File: src/rtl/dmem_arbiter.sv
// dmem_arbiter: shares one single-ported, word-addressed data memory between the
//    MEM stage (port 0) and the debug/program loader (port 1); ties go round-robin.
// Latency (req sampled in IDLE -> gnt): write 2, read READ_LAT+2, out-of-range 1 cycle.
// Backpressure: one access in flight; requesters hold req until gnt, port 0 sees stall.
//
// Ports:
//    clock, reset_n            clock, asynchronous active-low reset
//    reqN, weN, addrN, wdataN  port N request; fields held stable until gntN
//    gntN, rdataN, errN        completion pulse, read data, out-of-range flag
//    stall                     req0 & ~gnt0, freezes the pipeline
//    mem_*                     data memory interface (writes on posedge with mem_write=1)
module dmem_arbiter #(
   parameter int DEPTH    = 8192,
   parameter int READ_LAT = 2
) (
   input  logic        clock,
   input  logic        reset_n,
   input  logic        req0,
   input  logic        we0,
   input  logic [31:0] addr0,
   input  logic [31:0] wdata0,
   output logic        gnt0,
   output logic [31:0] rdata0,
   output logic        err0,
   input  logic        req1,
   input  logic        we1,
   input  logic [31:0] addr1,
   input  logic [31:0] wdata1,
   output logic        gnt1,
   output logic [31:0] rdata1,
   output logic        err1,
   output logic        stall,
   output logic [31:0] mem_address,
   output logic [31:0] mem_write_data,
   output logic        mem_write,
   output logic        mem_read,
   input  logic [31:0] mem_read_data
);

   typedef enum logic [1:0] {IDLE, READ, WRITE, RESP} state_t;

   localparam logic [31:0] DEPTH_W  = 32'(DEPTH);
   localparam logic [3:0]  CNT_INIT = 4'(READ_LAT);

   state_t      state;
   logic        last_grant;
   logic        sel;
   logic [3:0]  cnt;

   logic        pick;
   logic        pick_we;
   logic [31:0] pick_addr;
   logic [31:0] pick_wdata;
   logic        pick_oor;

   // With both ports requesting, the one not served last wins.
   assign pick       = (req0 && req1) ? ~last_grant : req1;
   assign pick_we    = pick ? we1    : we0;
   assign pick_addr  = pick ? addr1  : addr0;
   assign pick_wdata = pick ? wdata1 : wdata0;
   assign pick_oor   = (pick_addr >= DEPTH_W);

   assign stall = req0 & ~gnt0;

   // mem_address / mem_write_data double as the latched request address and data:
   // they are loaded on the selecting edge and held until the access leaves RESP.
   always_ff @(posedge clock or negedge reset_n) begin
      if (!reset_n) begin
         state          <= IDLE;
         last_grant     <= 1'b1;
         sel            <= 1'b0;
         cnt            <= 4'd0;
         mem_address    <= '0;
         mem_write_data <= '0;
         mem_write      <= 1'b0;
         mem_read       <= 1'b0;
         gnt0           <= 1'b0;
         gnt1           <= 1'b0;
         err0           <= 1'b0;
         err1           <= 1'b0;
         rdata0         <= '0;
         rdata1         <= '0;
      end else begin
         gnt0 <= 1'b0;
         gnt1 <= 1'b0;
         err0 <= 1'b0;
         err1 <= 1'b0;
         case (state)
            IDLE: begin
               if (req0 || req1) begin
                  sel            <= pick;
                  last_grant     <= pick;
                  mem_address    <= pick_addr;
                  mem_write_data <= pick_wdata;
                  if (pick_oor) begin
                     // Out-of-range: memory is never touched, complete with err.
                     state <= RESP;
                     if (pick) begin
                        gnt1 <= 1'b1;
                        err1 <= 1'b1;
                        if (!pick_we) rdata1 <= '0;
                     end else begin
                        gnt0 <= 1'b1;
                        err0 <= 1'b1;
                        if (!pick_we) rdata0 <= '0;
                     end
                  end else if (pick_we) begin
                     state     <= WRITE;
                     mem_write <= 1'b1;
                  end else begin
                     state    <= READ;
                     mem_read <= 1'b1;
                     cnt      <= CNT_INIT;
                  end
               end
            end
            WRITE: begin
               mem_write <= 1'b0;
               state     <= RESP;
               if (sel) gnt1 <= 1'b1;
               else     gnt0 <= 1'b1;
            end
            READ: begin
               // mem_read is held for READ_LAT cycles; the following cycle (cnt==0)
               // samples the memory's registered output and completes the access.
               if (cnt == 4'd0) begin
                  state <= RESP;
                  if (sel) begin
                     gnt1   <= 1'b1;
                     rdata1 <= mem_read_data;
                  end else begin
                     gnt0   <= 1'b1;
                     rdata0 <= mem_read_data;
                  end
               end else begin
                  cnt      <= cnt - 4'd1;
                  mem_read <= (cnt != 4'd1);
               end
            end
            RESP: begin
               state          <= IDLE;
               mem_address    <= '0;
               mem_write_data <= '0;
            end
            default: state <= IDLE;
         endcase
      end
   end

endmodule

File: config.mk
export PLATFORM = ihp-sg13g2
export DESIGN_NAME = dmem_arbiter
export DESIGN_NICKNAME = d
export VERILOG_FILES = /design/src/rtl/dmem_arbiter.sv
export SDC_FILE = /design/constraint.sdc
export NUM_CORES = 1
export LEC_CHECK = 0
export ABC_CLOCK_PERIOD_IN_PS = 1450
export BUFFER_PORTS_ARGS = -buffer_cell sg13g2_buf_2
export CAP_MARGIN = 40
export CELL_PAD_IN_SITES_DETAIL_PLACEMENT = 2
export CELL_PAD_IN_SITES_GLOBAL_PLACEMENT = 2
export CORE_ASPECT_RATIO = 1.2
export CORE_UTILIZATION = 31
export CTS_CLUSTER_DIAMETER = 100
export DETAILED_ROUTE_END_ITERATION = 7
export PLACE_DENSITY_LB_ADDON = 0.3
export SYNTH_ARGS = -nofsm -noshare
export SYNTH_HDL_FRONTEND = slang
export SYNTH_SLANG_ARGS = --single-unit
export TNS_END_PERCENT = 50
File: constraint.sdc
create_clock -name clock -period 1.45 [get_ports clock]
set_input_delay 0.0725 -clock clock [delete_from_list [all_inputs] [get_ports clock]]
set_output_delay 0.0725 -clock clock [all_outputs]
set_load 0.01 [all_outputs]
==> Word level (Yosys, flattened, before mapping) <==
Index checks and enable logic that the tools add are counted.
{ "word_totals": {"reg_bits": 142, "inputBits": 166, "output_inout_bits": 135} }
{ "op_classes": {"n_addsub": 1, "order_cmp": 1, "eq_ne": 15, "mux": 54, "n_bitwise": 3, "n_reduce_logical": 14} }
{ "ops": {"columns": ["cell", "n"], "rows": [
  ["$mux W32", 15],
  ["$pmux W32 S2", 4],
  ["$ge A32 B14 Y1 const B", 1],
  ["$ne A2 B2 Y1 const B", 11],
  ["$mux W1", 21],
  ["$mux W4", 4],
  ["$reduce_and A7 Y1", 2],
  ["$mux W2", 4],
  ["$pmux W2 S4", 1],
  ["$pmux W4 S2", 1],
  ["$pmux W1 S3", 2],
  ["$reduce_and A2 Y1", 3],
  ["$reduce_bool A2 Y1", 3],
  ["$reduce_and A5 Y1", 1],
  ["$eq A2 B2 Y1 const B", 2],
  ["$logic_not A4 Y1", 1],
  ["$ne A4 B1 Y1 const B", 1],
  ["$pmux W1 S2", 2],
  ["$reduce_and A4 Y1", 1],
  ["$sub A4 B1 Y4 const B", 1],
  ["$eq A2 B1 Y1 const B", 1],
  ["$logic_not A2 Y1", 1],
  ["$not A1 Y1", 2],
  ["$and A1 B1 Y1", 1],
  ["2 further kinds", 2]
]} }

==> Logic depth before layout (Yosys ltp) <==
Gate-level depths: netlist of run 1.
{ "depth": {"depth_word": 8, "ltp_mapped": 8, "depth_no_buf": 5} }

==> Least setup slack after synthesis of run 1 <==
No wires, ideal clock.
{ "synth_path": {"path_type": "register -> register", "start": "register last_grant", "end": "register rdata1[10]", "setup_ns": 0.122, "arrival_ns": 1.020, "setup_slack_ns": 0.308, "path_stages_with_launch": 8, "path_buffers": 2, "path_cell_list": "dfrbpq_1 > nand2b_2 > and2_1 > buf_4 > nor4_2 > nor4_2 > buf_8 > o21ai_1"} }
{ "synth_via": {"elab_chain_len": 6} }
{ "synth_rtl": {"columns": ["element", "line_no", "source"], "rows": [
  ["from (decl)", "46", "logic last_grant;"],
  ["from (signal assigned)", "92", "last_grant <= pick;"],
  ["$not A1 Y1 (*)", "57", "assign pick = (req0 && req1) ? ~last_grant : req1;"],
  ["$mux W1 (*)", "57", null],
  ["$mux W32", "59", "assign pick_addr = pick ? addr1 : addr0;"],
  ["$ge A32 B14 Y1", "61", "assign pick_oor = (pick_addr >= DEPTH_W);"],
  ["$ne A2 B2 Y1 (no line)", null, null],
  ["$reduce_and A7 Y1 (no line) (*)", null, null],
  ["to (signal assigned)", "130", "rdata1 <= mem_read_data;"],
  ["to (decl)", "30", "output logic [31:0] rdata1,"]
]} }
Every way passes the cells marked *; elsewhere a longest branch is shown, timed or not.
A chain may end at the register's enable or synchronous reset.

==> Worst setup path in the final report of run 1 <==
{ "layout_path": {"start": "input addr1[19]", "end": "register rdata1[27]"} }
{ "layout_via": {"elab_chain_len": 4} }
{ "layout_rtl": {"columns": ["element", "line_no", "source"], "rows": [
  ["from (decl)", "27", "input logic [31:0] addr1,"],
  ["$mux W32", "59", null],
  ["$ge A32 B14 Y1", "61", null],
  ["$ne A2 B2 Y1 (no line)", null, null],
  ["$reduce_and A7 Y1 (no line)", null, null]
]} }
Every way passes these cells.

==> run metrics, run 1 <==
Final Core Density=50.1%; Comb power frac=28.9%; Placer Congestion=0.596; crit path max fanout=8; GR Util Metal3=18.6%; NetSw=0.00516 W; Int Power=0.0126 W; Skew-Pair Late Insertion Delay=0.38 ns; # IOs=301; total CTS buffers=49; net switching share of the total power=29.1%; Final Setup Violations=1; Hold Crit Depth=4; register share of total power=43.8%; failing checks=fanout limit, setup timing; final slew viol count=0; post-synth top area share=55.2%; WHS=0.0154 ns; Reg-to-Reg End=mem_address[28]; min Tclk post-route=1.46 ns; warnings from Yosys=1; Arr. time, crit path=1.70 ns; critical path class=in2reg; R2R Setup Slk=0.03 ns; Routed WL=53300 um; Tcrit/Tclk final=101%; syn_area_per_cell=16.1 sq um; Starting Density=31.4%; max_cap viols=0; Crit. End Element=flop; DPL Wire Length=33200 um; Die H=256 um; FILL cells=2495; Metal4 Usage GRT=0.887%; tap cells=0; hold worst-path end=mem_address[11]; pin count of the biggest net entering global routing=17; critical path launch point type=input pin; nets=1534; FP Rows=58; post-route ant nets=0; GRT Max-Usage Layer=Metal2; CTS tree=built; I/O Buffers=300; worst-margin pin slew=0.263 ns; sequential-to-total area share from yosys stat=55.2%; worst-case reg-to-reg path depth=7; clock slew at reported path FFs=0.03 ns; PnR worst setup slack=-0.0127 ns; r2r startpoint=last_grant; Iter 0 DRT Violations=519; Power Density=880 mW/mm^2; htree depth=5; Placement Setup Slack=0.0387 ns; Remaining DRCs=0; Initial DRT Pass Iterations=4; ant diodes=0; Worst VDD drop=16.8 mV; aggregate global-route resource usage=12.2%; Hold Startpoint=addr1[11]; Primary FF master, synth=dfrbpq_1; number of global-route vias before repair=9167; Hold Vio Cnt, Final=0; Max clock buf depth=3; #FFs+latches synth=142; total chip power=0.0177 W; Wirelength per Cell=38.6 um; Syn Inst Count=784; status=finished, violations left; root buffer cell=buf_8; routed vias=8363; fmax=684 MHz; die width=219 um; drt via density=6.06; Crit path required time=1.68 ns; Worst Skew=0.0168 ns; initial antenna violation count=0; layout overhead on the synthesized area=59.7%; max-fanout violation count=1; post-synth cell types=29; cell accounting for the most synthesized area=dfrbpq_1; first-pass GRT wire length=75900 um; Clk pwr share=27.4%; total grt overflow=0; LEAKAGE=1410 nW; ratio of cells with drive above 1 in the final layout=29.1%; top post-synthesis cells by area=dfrbpq_1, o21ai_1, nand2_1, a21oi_1, and2_1; die area=0.0561 sq mm; syn_nets=950; relative slew slack=89.5%; Post-Syn Area=0.0126 sq mm; TritonCTS sink count=142; Hold WC Path Type=in2reg; core area=0.0402 sq mm; Metal2 Use GR=30.9%
-- registers in the layout, summed over array words and instances, names as in the netlist --
name,count
mem_address,32
mem_write,1
gnt1,1
rdata1,32
last_grant,1
mem_read,1
rdata0,32
cnt,4
mem_write_data,32
state,2
sel,1
err1,1
gnt0,1
err0,1
-- cells by family after synthesis --
kind of cell | synth area share [%]
AOI/OAI and AO/OA | 15.6
xor gates and xnor gates | 0.115
buffers and inverters | 4.92
DFF | 55.2
and+or+nand+nor | 24.2
-- worst max path at each step --
stage / start / end / slack [ns] / cells after the start
2_1_floorplan: last_grant / rdata1[10] / 0.31 / 7
3_3_place_gp: addr1[27] / rdata1[17] / 0.10 / 8
3_5_place_dp: addr0[27] / rdata1[27] / 0.04 / 8
4_1_cts: last_grant / mem_write_data[31] / 0.05 / 7
5_1_grt: addr1[19] / rdata1[27] / -0.05 / 9
6_report: addr1[19] / rdata1[27] / -0.01 / 9
-- critical path, stage by stage --
cell and delay, ns:
dlygate4sd3_1 0.38, buf_2 0.09, nor4_1 0.21, nand2_1 0.19, nor4_2 0.23, nor4_2 0.12, buf_8 0.10, buf_1 0.15
o21ai_1 0.14
-- power groups by stage --
stage / registers (W) / logic, W / clock network [W]
final: 0.00775 / 0.00512 / 0.00485
after global routing: 0.00785 / 0.00558 / 0.00505
after CTS: 0.00770 / 0.00483 / 0.00480
after floorplan: 0.00781 / 0.00203 / 0
after detailed placement: 0.00772 / 0.00450 / 0
after global placement: 0.00771 / 0.00435 / 0
-- timing repair --
item,in CTS,in global routing
gates resized for setup,0,12
endpoints found under the hold margin,127,0
setup buffers,0,3
endpoints found under the setup margin,0,49
hold buffers,155,0
-- Yosys cell counts (2+ instances only) --
cell / instances
nand2_1: 143
or4_1: 2
nor2b_1: 35
buf_8: 3
nand3_1: 65
buf_2: 17
o21ai_1: 137
nor4_1: 9
inv_1: 6
a21o_1: 2
nand4_1: 2
nand2b_1: 4
and2_1: 68
nor4_2: 4
or3_1: 3
or2_1: 3
a221oi_1: 3
buf_4: 3
nor2_1: 9
nor3_1: 5
a21oi_1: 69
dfrbpq_1: 142
buf_1: 44
-- layout make-up --
class / instances / area, sq um / share of cell area [%]
clock buffers: 49 / 1500 / 7.47
inverters: 6 / 32.7 / 0.162
repair buffers: 600 / 6510 / 32.3
flip-flops and latches: 142 / 6960 / 34.5
multi-input cells: 569 / 5050 / 25.1
clock inverters: 14 / 76.2 / 0.378
-- metal layers --
layer | wire (um) | vias up
Metal2 | 27800 | 4180
Metal3 | 23000 | 208
Metal4 | 2420 | 2
Metal1 | - | 3973
Metal5 | 9 | -
-- cell usage in the layout (no fill, tap or decap) --
master / Yosys / layout
nand3_1: 65 / 65
nor4_1: 9 / 8
or3_1: 3 / 3
nor2b_1: 35 / 35
and2_1: 68 / 67
inv_1: 6 / 20
nor2_1: 9 / 9
buf_2: 17 / 327
and2_2: 0 / 1
buf_4: 3 / 4
nand2b_2: 1 / 1
a21oi_1: 69 / 69
nand2_2: 1 / 4
a21oi_2: 1 / 1
buf_16: 0 / 16
xor2_1: 1 / 1
a221oi_1: 3 / 3
nand2b_1: 4 / 4
nand2_1: 143 / 140
dlygate4sd3_1: 0 / 155
a21o_1: 2 / 2
nor4_2: 4 / 5
buf_1: 44 / 106
a22oi_1: 1 / 1
o21ai_1: 137 / 137
nor3_2: 1 / 1
nor3_1: 5 / 5
dfrbpq_1: 142 / 142
or2_1: 3 / 3
buf_8: 3 / 41
or4_1: 2 / 2
nand4_1: 2 / 2
-- through the flow --
step | cells | TNS [ns] | instance area [sq um]
floorplan | 784 | 0 | 12600
global placement | 1159 | 0 | 16000
detailed placement | 1159 | 0 | 16000
CTS | 1377 | 0 | 20100
global route | 1380 | -0.372 | 20100
finish | 1380 | -0.0127 | 20100
Note: power is estimated with default switching activity, not from simulation.
==> run 2, diff against run 1 <==
Settings changed: PLACE_DENSITY_LB_ADDON 0.3 to 0.2.
==> run 2 against run 1 <==
  * The run ends with fanout limit unresolved
  * Critical path depth grew 1
  * Total power is 2.0% lower
  * First-iteration DRC count is 24% lower
  * Maximum frequency increased by 3.1%
  * Design area rose by 0.45%
  * Hold slack worse by 0.0022 ns
  * Clock skew fell by 0.013 ns
  * Non-clock buffer count increased by 16
  * Worst setup slack better by 0.044 ns
==> run metrics, run 2 (synthesis gave the netlist of run 1 again) <==
drt via density=5.73; status=finished, violations left; FP Rows=58; critical path class=in2reg; RSZ-0062 raised after global routing=yes; routed vias=8006; total chip power=0.0174 W; Wirelength per Cell=34.5 um; Max clock buf depth=3; Power Density=859 mW/mm^2; total grt overflow=0; die width=219 um; most frequent cells in the layout=buf_2, dlygate4sd3_1, dfrbpq_1; relative slew slack=89.2%; htree depth=5; Crit path required time=1.68 ns; die area=0.0561 sq mm; Iter 0 DRT Violations=392; max_cap viols=0; worst-case reg-to-reg path depth=9; DPL Wire Length=32900 um; max-fanout violation count=1; Worst VDD drop=15.8 mV; hold worst-path end=mem_write_data[1]; Post-Place Cells=1172; Tcrit/Tclk final=97.8%; TritonCTS sink count=142; Crit. End Element=flop; total CTS buffers=49; Die H=256 um; I/O Buffers=300; initial antenna violation count=0; tap cells=0; Final Setup Violations=0; Reg-to-Reg End=mem_write_data[8]; Initial DRT Pass Iterations=4; nets=1550; Skew-Pair Late Insertion Delay=0.37 ns; R2R Setup Slk=0.04 ns; ratio of cells with drive above 1 in the final layout=29.1%; Hold Crit Depth=4; DR WL Metal4=1110 um; first-pass GRT wire length=71700 um; pin count of the biggest net entering global routing=17; core area=0.0402 sq mm; final slew viol count=0; # IOs=301; post-route ant nets=0; clock slew at reported path FFs=0.02 ns; Final Non-Filler Cells=1396; layout overhead on the synthesized area=60.4%; CTS tree=built; min Tclk post-route=1.42 ns; most common cell after layout, fill and taps aside=buf_2; number of global-route vias before repair=8960; root buffer cell=buf_8; Placer Congestion=0.586; Routed WL=48200 um; DR top layer=Metal4; Hold Startpoint=wdata1[1]; Arr. time, crit path=1.65 ns; failing checks=fanout limit; Hold Vio Cnt, Final=0; aggregate global-route resource usage=11.4%; LEAKAGE=1400 nW; Hold WC Path Type=in2reg; Metal3 wire length=21700 um; Worst Skew=0.00429 ns; Metal2 wire length=25400 um; fmax=705 MHz; worst-margin pin slew=0.272 ns; r2r startpoint=last_grant; crit path max fanout=8; Remaining DRCs=0; ant diodes=0; critical path launch point type=input pin; Starting Density=31.4%
run 2: worst max-delay path by stage:
stage                     from  slack (ns)                 to  depth (start not counted)
finish               addr0[26]        0.03         rdata0[21]                         10
global route        last_grant       -0.03  mem_write_data[8]                          9
CTS                 last_grant       0.001         rdata1[13]                          6
detailed placement   addr0[24]       -0.08         rdata0[25]                          8
global placement     addr0[24]       -0.02         rdata0[25]                          8
floorplan           last_grant        0.31         rdata1[10]                          7
run 2: routing by layer:
layer   track usage, %  vias up
Metal1               -     3999
Metal2            28.3     3904
Metal3            17.9      103
Metal4           0.345        0
Metal5               0        -
run 2: report_power, final:
group	internal (W)	switching, W
logic	0.00205	0.00287
clock network	0.00330	0.00146
registers	0.00720	0.000511
run 2: critical path, stage by stage:
cell and delay (ns):
dlygate4sd3_1 0.38, buf_2 0.11, nor4_2 0.20, nand2_2 0.10
nor4_2 0.21, buf_2 0.16, nor4_2 0.06, buf_8 0.09
buf_2 0.13, o21ai_1 0.13
run 2: area by class of cell:
cell class / instances / area (sq um)
clock inverter: 14 / 76.2
multi-input combinational: 569 / 5050
timing repair buffer: 616 / 6610
sequential: 142 / 6960
inverter: 6 / 32.7
clock buffer: 49 / 1500
fill: 2546 / 20000
run 2: per-stage QoR:
stage	utilization, %	hold WS (ns)	setup TNS, ns	area [sq um]	setup WS (ns)
finish	50.3	0.0132	0	20200	0.0316
global route	50.3	0.0122	-0.0608	20200	-0.0297
CTS	50.0	0.00163	0	20100	0.00141
detailed placement	39.7	0.282	-1.72	16000	-0.0820
global placement	39.7	0.275	-0.0821	16000	-0.0187
floorplan	-	0.170	0	12600	0.308
run 2: what timing repair did:
action                     CTS  global route
setup buffers                1             5
hold buffers               155             0
hold endpoints to repair   129             0
pin swaps                    1             4
setup endpoints to repair   39           107
gates resized for setup      2            25
==> run 3, diff against run 2 <==
Settings changed: CAP_MARGIN 40 to 5, CORE_MARGIN set to 20.
==> run 3 against run 2 <==
  * The flow still finishes with violations (fanout limit)
  * Largest power group unchanged
  * Global-route usage is 0.17 points lower
  * Cell count shrank 1.0%
  * First-iteration DRC count rose by 3.3%
  * Register-to-register slack improved by 0.04 ns
==> run metrics, run 3 (synthesis gave the netlist of run 1 again) <==
status=finished, violations left; failing checks=fanout limit; CP dominant cell by count=nor4_2; min Tclk post-route=1.42 ns; Skew-Pair Late Insertion Delay=0.37 ns; aggregate global-route resource usage=11.2%; CP bufs+invs=4; GR Util Metal3=17.4%; Placement Setup Slack=-0.0893 ns; # IOs=301; first-pass GRT wire length=73100 um; Wirelength per Cell=36.3 um; Crit. End Element=flop; htree depth=5; Arr. time, crit path=1.65 ns; post-route ant nets=0; pin count of the biggest net entering global routing=17; FILL cells=2482; total CTS buffers=49; DPL Wire Length=33600 um; Starting Density=31.8%; Post-DP Area=0.0159 sq mm; FP Rows=57; Remaining DRCs=0; Final Core Density=51.0%; Max stage delay cell, worst path=dlygate4sd3_1; drt via density=5.83; Worst Skew=0.00899 ns; max_cap viols=0; Crit path required time=1.68 ns; max-fanout violation count=1; I/O Buffers=300; Routed WL=50100 um; Final Non-Filler Cells=1382; FF/Latch Area=0.00696 sq mm; final slew viol count=0; PnR worst setup slack=0.0331 ns; most frequent cells in the layout=buf_2, dlygate4sd3_1, nand2_1, dfrbpq_1, o21ai_1; total grt overflow=0; ant diodes=0; Crit path max-delay family=buffers and inverters; worst-path cell chain=dlygate4sd3_1 -> buf_2 -> nor4_2 -> nand2_2 -> nor4_2 -> nor4_2 -> buf_8 -> buf_2 -> o21ai_1; most common cell after layout, fill and taps aside=buf_2; relative slew slack=88.1%; critical path class=in2reg; nets=1536; footprint of the multi-input gates=0.00507 sq mm; GRT Max-Usage Layer=Metal2; crit path max fanout=8; WHS=0.00634 ns; Hold Vio Cnt, Final=0; TritonCTS sink count=142; clock slew at reported path FFs=0.03 ns; ratio of cells with drive above 1 in the final layout=28.9%; Power Density=865 mW/mm^2; die area=0.0585 sq mm; Placer Congestion=0.600; fmax=706 MHz; Hold WC Path Type=in2reg; routed vias=8059; tap cells=0; layout overhead on the synthesized area=60.1%; number of global-route vias before repair=8909; Metal4 Usage GRT=0.329%; Max clock buf depth=3; CP peak stage delay=0.38 ns; Initial DRT Pass Iterations=4; critical path launch point type=input pin; Die H=261 um; Iter 0 DRT Violations=405; Post-Place Cells=1160; Metal2 Use GR=28.2%; CTS tree=built; worst-margin pin slew=0.299 ns; Final Setup Violations=0; R2R Setup Slk=0.08 ns; fin area=0.0202 sq mm; Tcrit/Tclk final=97.7%; LEAKAGE=1370 nW; Worst VDD drop=9.13 mV; core area=0.0396 sq mm; die width=224 um; root buffer cell=buf_8; initial antenna violation count=0
[run 3: changes by cell type in the layout (fill, tap and decap cells not counted), sizes merged]
cell and change:
buf -14
[run 3: final timing paths]
| path | end | startpoint | depth (start not counted) |
|---|---|---|---|
| max reg2reg | mem_write_data[30] | state[0] | 9 |
| min in group asynchronous | rdata1[3] | reset_n | 2 |
| max | rdata0[15] | addr0[26] | 9 |
| max in group asynchronous | rdata0[15] | reset_n | 4 |
| min reg2reg | mem_write_data[17] | mem_write_data[17] | 2 |
| min | mem_write_data[21] | wdata1[21] | 4 |
[run 3: routing by layer]
layer,routed length (um),up-vias
Metal1,-,3976
Metal2,26600,3952
Metal5,9,-
Metal4,1390,2
Metal3,22100,129
[run 3: final cells by class]
type,instances,share of cell area (%)
Clock buffer,49,7.45
Inverter,6,0.162
Timing Repair Buffer,602,32.4
Multi-Input combinational cell,569,25.1
Sequential cell,142,34.5
Clock inverter,14,0.378
[run 3: through the flow]
stage                     total power [W]  setup TNS, ns
final                              0.0175              0
after global routing               0.0183         -0.371
after CTS                          0.0173              0
after detailed placement           0.0122         -0.762
after global placement             0.0120              0
after floorplan                   0.00984              0
[run 3: power breakdown]
group | total (W) | internal, W | switching [W]
clock network | 0.00478 | 0.00330 | 0.00148
logic | 0.00497 | 0.00205 | 0.00292
registers | 0.00770 | 0.00719 | 0.000505
total | 0.0175 | 0.0125 | 0.00491
[run 3: worst min-delay path, delay by kind of cell]
kind,cells,cell delay (ns)
AOI/OAI and AO/OA,2,0.14
and+or+nand+nor,1,0.07
buffers and inverters,1,0.06
[run 3: repair_timing]
action	in CTS	in global routing
hold buffers	155	0
gates cloned	0	0
setup buffers	3	1
hold endpoints to repair	127	0
pin swaps	2	2
setup endpoints to repair	41	103
gates resized for setup	2	17
